## config.mk

```make
export PLATFORM = ihp-sg13g2
export DESIGN_NAME = fp_normalize_seq
export DESIGN_NICKNAME = d
export VERILOG_FILES = /design/src/rtl/fp_normalize_seq.sv
export SDC_FILE = /design/constraint.sdc
export NUM_CORES = 1
export LEC_CHECK = 0
export ABC_CLOCK_PERIOD_IN_PS = 1000
export BUFFER_PORTS_ARGS = -buffer_cell sg13g2_buf_2
export CAP_MARGIN = 20
export CORE_MARGIN = 20
export CORE_UTILIZATION = 49
export DETAILED_ROUTE_END_ITERATION = 16
export GPL_ROUTABILITY_DRIVEN = 0
export PLACE_DENSITY_LB_ADDON = 0.15
export SETUP_SLACK_MARGIN = 0.4
export SYNTH_ARGS = -nofsm -noshare
export SYNTH_HDL_FRONTEND = slang
export SYNTH_SLANG_ARGS = --single-unit
```

## constraint.sdc

```tcl
create_clock -name clk -period 1 [get_ports clk]
set_input_delay 0.1 -clock clk [delete_from_list [all_inputs] [get_ports clk]]
set_output_delay 0.1 -clock clk [all_outputs]
set_load 0.01 [all_outputs]
```

## src/rtl/fp_normalize_seq.sv

```systemverilog
// Sequential normalizer for the 12-bit linear to 8-bit float converter.
// Converts a two's-complement sample to sign-magnitude and left-shifts it
// one bit per cycle until the leading one reaches bit 10 or the exponent hits 0.
module fp_normalize_seq (
    input  logic        clk,
    input  logic        rst_n,
    input  logic        in_valid,
    output logic        in_ready,
    input  logic [11:0] in_data,
    output logic        out_valid,
    input  logic        out_ready,
    output logic        sign,
    output logic [2:0]  exponent,
    output logic [3:0]  significand,
    output logic        fifth
);

    typedef enum logic [1:0] {
        IDLE = 2'd0,
        NORM = 2'd1,
        OUT  = 2'd2
    } state_t;

    state_t      state, state_nxt;
    logic [11:0] mag;
    logic [2:0]  exp_cnt;
    logic [11:0] abs_in;
    logic        accept;
    logic        norm_done;

    // -2048 has no positive 12-bit counterpart, so it saturates to 0x7FF.
    always_comb begin
        if (!in_data[11])
            abs_in = in_data;
        else if (in_data == 12'h800)
            abs_in = 12'h7FF;
        else
            abs_in = 12'd0 - in_data;
    end

    assign accept    = (state == IDLE) && in_valid;
    assign norm_done = (state == NORM) && (mag[10] || (exp_cnt == 3'd0));
    assign in_ready  = (state == IDLE);
    assign out_valid = (state == OUT);

    // NOTE: state-holding registers use non-blocking assignments so every flop
    // samples pre-edge values, independent of statement order.
    always_ff @(posedge clk or negedge rst_n) begin
        if (!rst_n)
            state <= IDLE;
        else
            state <= state_nxt;
    end

    // NOTE: next state gets a default before the case so no path leaves it
    // unassigned, which would otherwise infer a latch.
    always_comb begin
        state_nxt = state;
        case (state)
            IDLE:    if (in_valid)  state_nxt = NORM;
            NORM:    if (norm_done) state_nxt = OUT;
            OUT:     if (out_ready) state_nxt = IDLE;
            default: state_nxt = IDLE;
        endcase
    end

    always_ff @(posedge clk or negedge rst_n) begin
        if (!rst_n) begin
            mag     <= '0;
            exp_cnt <= '0;
        end else if (accept) begin
            mag     <= abs_in;
            exp_cnt <= 3'd7;
        end else if ((state == NORM) && !norm_done) begin
            mag     <= {mag[10:0], 1'b0};
            exp_cnt <= exp_cnt - 3'd1;
        end
    end

    // Result fields are held through OUT and IDLE; consumers qualify with out_valid.
    always_ff @(posedge clk or negedge rst_n) begin
        if (!rst_n) begin
            sign        <= 1'b0;
            exponent    <= '0;
            significand <= '0;
            fifth       <= 1'b0;
        end else begin
            if (accept)
                sign <= in_data[11];
            if (norm_done) begin
                exponent    <= exp_cnt;
                significand <= mag[10:7];
                fifth       <= mag[6];
            end
        end
    end

endmodule

```

==> flow_summary.yaml, run 1 <==
grt:
  grt_max_degree: 9
  grt_pass1_vias: 1238
  antenna_found_initial: 0
  gr-total-overflow: 0
  track_usage: 0.05413
  grt_pass1_wl_um: 7308
clock_network:
  root_buffer: "buf_2"
  hold_buffers: 0
  clock_latency_ns: 0.21
  cts_sinks: 25
  numCtsBuffers: 5
  cts_tree: "built"
  cts_max_path_buffers: 2
  htreeDepth: 2
  clk_pin_slew_ns: 0.07
place:
  dp_hpwl_um: 3500
  place_area_um2: 2723
  portBuffers: 26
  dp.cells: 175
timing:
  worst_hold_slack_ns: 0.09808
  hold_violations: 0
  fmax_mhz: 1064
  drv_slew: 0
  slew_headroom: 0.9038
  fin_crit_sh: 0.9403
  rsz0062_at_grt: "yes"
  max_slew.worst_pin.slew_ns: 0.2412
  finalSetupViolCount: 0
  drv_fanout: 0
  period_needed_ns: 0.9403
  final.setup_skew_ns: 0.003052
routing:
  ant_nets: 0
  viasPerCell: 5.870
  metal2_length_um: 2525
  drt-initial-drc-count: 88
  wl_um: 4643
  dr_total_vias: 1221
  post_drt_wl_per_cell_um: 22.32
  dr.pass1.iters: 4
  drc_errors: 0
  dr_wl_metal4_um: 126
  metal3_length_um: 1992
critical_path:
  cp.required_ns: 1.09
  path_class: "reg2reg"
  arrival_ns: 1.03
  critPathMaxFanout: 6
  reg2reg_slack_ns: 0.06
  reg2reg_to: "mag[1]"
  r2r_cells: 6
  reg2reg_from: "state[1]"
  cp-start-kind: "flop"
  critPathCaptureType: "flop"
floorplan:
  start_util: 0.5323
  coreArea_um2: 4442
  die_area_um2: 11980
  dieHeight_um: 109.5
  row_count: 17
  fp.dieW_um: 109.5
  tap_cells: 0
  ios: 27
run_status:
  status: "completed"
layout:
  syn2layout_area_growth_pct: 32.39
  stdcell_count: 208
  fin_nets: 223
  utilization: 0.7047
  n_antenna_cell: 0
  drive_gt1_frac: 0.3413
  nFillCells: 208
  final_area_um2: 3130
logic_synthesis:
  synth_area_per_cell_um2: 17.38
  synthCells: 136
  syn_nets: 152
  seq_area_frac_synth: 0.5181
  yosysWarnings: 1
  synth-seq-cells: 25
  yosysUniqueCellTypes: 28
  synth.cell_area_um2: 2364
hold_path:
  min_path_type: "in2async"
flow_run:
  maxCapViolations: 0
power:
  p_per_area_nw_per_um2: 1334
  peakVddDrop_uv: 7663
  power.total_w: 0.004174
  p_leak_nw: 105.7
[final cells by class]
| class | instances | area [um2] | area share |
|---|---|---|---|
| repair buffers | 69 | 689.5 | 0.2203 |
| flip-flops and latches | 25 | 1237 | 0.3954 |
| multi-input cells | 101 | 1112 | 0.3554 |
| clock inverters | 3 | 16.33 | 0.005217 |
| inverters | 5 | 29.03 | 0.009275 |
| clock buffers | 5 | 45.36 | 0.01449 |
[power breakdown]
group,internal [W],switching (W)
logic,0.00100,0.000727
clock network,0.000110,0.000210
registers,0.00196,0.000171
[how the worst max path moves through the flow]
stage                from          to
6_report         state[1]      mag[1]
5_1_grt          state[0]      mag[1]
4_1_cts          state[0]  exp_cnt[2]
3_5_place_dp   in_data[1]      mag[3]
3_3_place_gp   in_data[1]      mag[7]
2_1_floorplan    state[0]  exp_cnt[2]
[layer usage]
| layer | track usage | share of wire | vias up |
|---|---|---|---|
| Metal5 | 0 | 0 | - |
| Metal4 | 0 | 0.027 | 0 |
| Metal3 | 0.08692 | 0.43 | 26 |
| Metal2 | 0.1358 | 0.54 | 557 |
| Metal1 | - | - | 638 |
[cells in the final DEF, fill, tap and decap left out, types with 6 or more instances in the layout]
| cell | netlist | routed |
|---|---|---|
| nand2_1 | 15 | 11 |
| buf_8 | 0 | 8 |
| buf_1 | 1 | 29 |
| dfrbpq_2 | 0 | 7 |
| nand2b_1 | 8 | 7 |
| inv_1 | 5 | 7 |
| nand3_1 | 6 | 6 |
| dfrbpq_1 | 25 | 18 |
| o21ai_1 | 18 | 18 |
| mux2_1 | 8 | 8 |
| buf_2 | 3 | 37 |
| a22oi_1 | 7 | 7 |
[logic make-up after synthesis]
group	after synthesis	share of synthesized area
AND/OR/NAND/NOR	53	0.2049
AO/OA/AOI/OAI	31	0.1281
flip-flops	25	0.5181
buffers and inverters	10	0.03224
XOR/XNOR	9	0.05526
multiplexers	8	0.06140
[worst max-delay path, stage by stage (launching register included)]
cell	delay, ns
dfrbpq_2	0.22
buf_8	0.08
nor2_2	0.09
nand2_2	0.11
buf_1	0.10
nor2_2	0.12
a22oi_1	0.10
[cells in the mapped netlist (all sizes together)]
cell type	number	area (um2)
a21o	1	12.70
a21oi	4	36.29
a221oi	1	14.52
a22oi	7	75.94
and2	1	9.072
buf	5	48.99
dfrbpq	25	1225
inv	5	27.22
mux2	8	145.2
nand2	16	119.8
nand2b	8	72.58
nand3	6	54.43
nand3b	1	12.70
nor2	8	61.69
nor2b	2	18.14
nor3	5	52.62
nor4	3	54.43
o21ai	18	163.3
or2	3	29.03
xnor2	5	72.58
xor2	4	58.06
[sequential cells by signal, indices dropped and copies added, names as in the netlist]
name / count
exp_cnt: 3
exponent: 3
fifth: 1
mag: 11
sign: 1
significand: 4
state: 2
[per-stage QoR]
stage	setup TNS, ns	setup slack (ns)
2_1_floorplan	0	0.07952
3_3_place_gp	0	0.005225
3_5_place_dp	-0.1681	-0.02592
4_1_cts	0	0.07837
5_1_grt	0	0.01124
6_report	0	0.05972
[repair_timing]
item,4_1_cts,5_1_grt
hold endpoints to repair,0,0
endpoints found under the setup margin,36,36
resized for setup,24,7
cloned,0,0
setup buffers,19,6
pin swaps,13,7
Power figures use the tool's default switching activity.
==> inputs of run 2 (changes only) <==
CORE_UTILIZATION = 39   (was 49)
==> run 2 against run 1 <==
Register-to-register slack got worse by 0.04 ns. Critical path depth rose by 2. Cell count fell by 0.48%. Count of clock-buffer cells in the layout did not move. Global-route usage fell by 0.81 points. Critical path type unchanged. Critical endpoint is now mag[7]. Highest routed layer unchanged.
==> flow_summary.yaml, run 2 (synthesis gave the netlist of run 1 again) <==
run_status:
  status: "completed"
grt:
  track_usage: 0.04604
  grt_pass1_vias: 1194
  gr-total-overflow: 0
  grt_pass1_wl_um: 7092
  grt_max_degree: 9
  antenna_found_initial: 0
timing:
  drv_fanout: 0
  rsz0062_at_grt: "yes"
  max_slew.worst_pin.slew_ns: 0.2285
  fin_crit_sh: 0.9847
  fmax_mhz: 1016
  period_needed_ns: 0.9847
  worst_slack_ns: 0.01533
  hold_violations: 0
  drv_slew: 0
  tns_ns: 0
  slew_headroom: 0.9089
  final.setup_skew_ns: 0.006724
  finalSetupViolCount: 0
clock_network:
  clk_pin_slew_ns: 0.05
  htreeDepth: 2
  root_buffer: "buf_4"
  hold_buffers: 0
  clock_latency_ns: 0.19
  cts_max_path_buffers: 2
  numCtsBuffers: 5
  cts_tree: "built"
  cts_sinks: 25
floorplan:
  start_util: 0.4260
  dieHeight_um: 117.9
  tap_cells: 0
  ios: 27
  row_count: 19
  fp.dieW_um: 117.9
  die_area_um2: 13890
  coreArea_um2: 5550
layout:
  regMostFlops: "mag"
  utilization: 0.5891
  fin_nets: 222
  n_antenna_cell: 0
  syn2layout_area_growth_pct: 38.30
  drive_gt1_frac: 0.3720
  layout_common_cells: "buf_2, buf_1, o21ai_1, dfrbpq_1, nand2_1"
  reg_top3: "mag (11), significand (4)"
  final_area_um2: 3270
  largest_reg_flops: 11
  final_common_cell: "buf_2"
place:
  portBuffers: 26
  dp_hpwl_um: 3518
  place_area_um2: 2752
  dp_slack_ns: -0.02721
critical_path:
  critPathCaptureType: "flop"
  reg2reg_slack_ns: 0.02
  critPathMaxFanout: 3
  cp.required_ns: 1.07
  cp-start-kind: "flop"
  path_class: "reg2reg"
  arrival_ns: 1.05
routing:
  dr_total_vias: 1208
  wl_um: 4721
  drc_errors: 0
  metal2_length_um: 2516
  viasPerCell: 5.836
  dr_wl_metal4_um: 123
  ant_nets: 0
  dr.pass1.iters: 4
  post_drt_wl_per_cell_um: 22.81
  drt-initial-drc-count: 77
  metal3_length_um: 2081
flow_run:
  maxCapViolations: 0
power:
  power.total_w: 0.004448
  p_per_area_nw_per_um2: 1360
  p_leak_nw: 168.9
  peakVddDrop_uv: 17640
hold_path:
  min_path_type: "in2reg"
==> run 2: cell types whose count changed in the layout (fill, tap and decap cells not counted), moves of 2 or more <==
| cell | previous run | this run |
|---|---|---|
| dfrbpq_2 | 7 | 9 |
| nor3_2 | 2 | 4 |
| dfrbpq_1 | 18 | 16 |
| nor3_1 | 3 | 1 |
| buf_1 | 29 | 26 |
| buf_16 | 0 | 3 |
| buf_4 | 0 | 5 |
| buf_2 | 37 | 32 |
==> run 2: area by class of cell <==
type                            count  area (um2)
Fill cell                         289        2281
Sequential cell                    25        1241
Multi-Input combinational cell    101        1127
Timing Repair Buffer               68       780.2
Clock buffer                        5       72.58
Inverter                            5       32.66
Clock inverter                      3       16.33
==> run 2: report_power, final <==
part,total [W],internal [W],switching (W)
clock network,0.000407,0.000194,0.000213
logic,0.00191,0.00114,0.000768
registers,0.00213,0.00198,0.000159
==> run 2: worst max-delay path, cell delays in order, from the launching register on <==
cell,delay [ns]
dfrbpq_2,0.21
inv_4,0.03
nor4_2,0.17
buf_8,0.13
buf_8,0.07
buf_1,0.07
nand2b_1,0.06
o21ai_1,0.06
a22oi_1,0.07
==> run 2: timing repair <==
| item | CTS | global route |
|---|---|---|
| pin swaps | 11 | 19 |
| resized for setup | 12 | 32 |
| setup buffers | 12 | 9 |
| setup endpoints to repair | 27 | 32 |
==> run 2: final timing paths <==
path                                   from              to  depth (start not counted)
worst min register to register  exponent[0]     exponent[0]                          2
worst max-delay path               state[0]          mag[7]                          8
min in group asynchronous             rst_n  significand[0]                          1
worst min-delay path              out_ready        state[1]                          3
max in group asynchronous             rst_n     exponent[1]                          2
worst max register to register     state[0]          mag[7]                          8
==> run 2: per-stage QoR <==
| step | std cells | hold WS (ns) |
|---|---|---|
| floorplan | 136 | 0.1970 |
| global placement | 178 | 0.2721 |
| detailed placement | 178 | 0.2723 |
| CTS | 198 | 0.09449 |
| global route | 207 | 0.1085 |
| finish | 207 | 0.09720 |
==> run 2: layer usage <==
| layer | vias up | GRT usage | share of wire |
|---|---|---|---|
| Metal3 | 25 | 0.07471 | 0.44 |
| Metal5 | - | 0 | 0 |
| Metal4 | 0 | 0 | 0.026 |
| Metal2 | 544 | 0.1143 | 0.53 |
| Metal1 | 639 | - | - |
==> inputs of run 3 (changes only) <==
ABC_CLOCK_PERIOD_IN_PS = 1200   (was 1000)
clock period = 1.2 ns   (was 1 ns; I/O delays follow)
==> run 3 against run 2 <==
Count of clock-buffer cells in the layout unchanged. Combinational power fell by 35%. Critical endpoint is now mag[9]. Sequential cell count stayed put. Clock power down 14%. Fmax up 3.7%. Clock skew is 0.00056 ns lower. Largest cell class unchanged. Largest power group unchanged. Critical path depth is 1 lower. Worst setup slack gained 0.24 ns. Non-clock buffer count down 2. Final area fell by 6.7%.
==> flow_summary.yaml, run 3 (synthesis gave the netlist of run 1 again) <==
run_status:
  status: "completed"
timing:
  max_slew.worst_pin.slew_ns: 0.3281
  final.setup_skew_ns: 0.006163
  fin_crit_sh: 0.7909
  drv_slew: 0
  finalSetupViolCount: 0
  worst_slack_ns: 0.2509
  period_needed_ns: 0.9491
  hold_violations: 0
  tns_ns: 0
  drv_fanout: 0
  rsz0062_at_grt: "yes"
  fmax_mhz: 1054
  slew_headroom: 0.8691
clock_network:
  htreeDepth: 2
  numCtsBuffers: 5
  clock_latency_ns: 0.20
  root_buffer: "buf_4"
  cts_sinks: 25
  cts_max_path_buffers: 2
  clk_pin_slew_ns: 0.05
  cts_tree: "built"
routing:
  wl_um: 4553
  metal3_length_um: 1966
  viasPerCell: 5.693
  dr.pass1.iters: 4
  dr_total_vias: 1167
  post_drt_wl_per_cell_um: 22.21
  metal2_length_um: 2451
  drt-initial-drc-count: 63
  ant_nets: 0
  drc_errors: 0
  dr_wl_metal4_um: 135
grt:
  antenna_found_initial: 0
  gr-total-overflow: 0
  grt_max_degree: 9
  grt_pass1_vias: 1181
  grt_pass1_wl_um: 7207
  track_usage: 0.04736
flow_run:
  maxCapViolations: 0
layout:
  drive_gt1_frac: 0.3220
  fin_nets: 220
  n_antenna_cell: 0
  final_area_um2: 3052
  reg_top3: "mag (11), significand (4)"
  largest_reg_flops: 11
  layout_common_cells: "buf_2, buf_1, dfrbpq_1, o21ai_1, nand2_1"
  nFillCells: 315
  syn2layout_area_growth_pct: 29.09
  final_common_cell: "buf_2"
  regMostFlops: "mag"
critical_path:
  critPathMaxStageDelay_ns: 0.20
  cp.required_ns: 1.28
  cp_num_buf_inv: 3
  critPathMaxFanout: 4
  slowest_stage: "dfrbpq_2"
  critPathCaptureType: "flop"
  cp_top_family: "buffers and inverters"
  arrival_ns: 1.03
  path_class: "reg2reg"
  cp-start-kind: "flop"
  cp_cell_sequence: "inv_4, nor4_2, buf_2, buf_8, mux2_1, nand2_2, o21ai_1"
floorplan:
  die_area_um2: 13890
  tap_cells: 0
  dieHeight_um: 117.9
  fp.dieW_um: 117.9
  ios: 27
  row_count: 19
  start_util: 0.4260
  coreArea_um2: 5550
place:
  portBuffers: 26
  place_area_um2: 2680
  dp_slack_ns: 0.08816
  dp_hpwl_um: 3283
power:
  peakVddDrop_uv: 8538
  p_per_area_nw_per_um2: 1106
  p_leak_nw: 173.4
hold_path:
  min_path_type: "in2reg"
run 3: cell types whose count changed in the layout (fill, tap and decap cells not counted), sizes merged:
cell / delta
buf: -2
run 3: final timing paths:
path / slack, ns / startpoint / to / depth (start not counted)
hold reg to reg: 0.29 / sign / sign / 2
min in group asynchronous: 0.14 / rst_n / state[0] / 1
max in group asynchronous: 0.76 / rst_n / mag[5] / 2
setup reg to reg: 0.25 / state[0] / mag[9] / 7
setup / recovery: 0.25 / state[0] / mag[9] / 7
hold / removal: 0.10 / out_ready / state[1] / 3
run 3: worst min-delay path, delay by kind of cell:
family                 cells  cell delay [ns]
and+or+nand+nor            2             0.10
buffers and inverters      1             0.05
run 3: cell type report:
class | count | area, um2 | share of cell area
multi-input combinational | 101 | 1107 | 0.3627
clock buffer | 5 | 72.58 | 0.02378
inverter | 5 | 32.66 | 0.01070
timing repair buffer | 66 | 587.9 | 0.1926
clock inverter | 3 | 16.33 | 0.005351
sequential | 25 | 1236 | 0.4049
run 3: timing repair:
action	in CTS	in global routing
gates resized for setup	15	7
endpoints found under the hold margin	0	0
hold buffers	0	0
cloned	0	0
endpoints found under the setup margin	24	26
setup buffers	16	10
pin swaps	6	6
run 3: layer usage:
| layer | vias up | GRT usage | part of all wire |
|---|---|---|---|
| Metal1 | 629 | - | - |
| Metal2 | 514 | 0.1235 | 0.54 |
| Metal3 | 24 | 0.07240 | 0.43 |
| Metal4 | 0 | 0 | 0.030 |
| Metal5 | - | 0 | 0 |
run 3: power by group:
part | internal, W | switching [W]
sequential | 0.00164 | 0.000143
clock | 0.000162 | 0.000188
combinational | 0.000684 | 0.000564
total | 0.00248 | 0.000895
run 3: metrics by stage:
step                power, W  instances  hold slack [ns]    util
floorplan           0.002446        136           0.2170       -
global placement    0.002716        171           0.2704  0.4828
detailed placement  0.002740        171           0.2728  0.4828
CTS                 0.003290        195           0.1002  0.5332
global route        0.003575        205           0.1124  0.5499
finish              0.003376        205           0.1048  0.5499
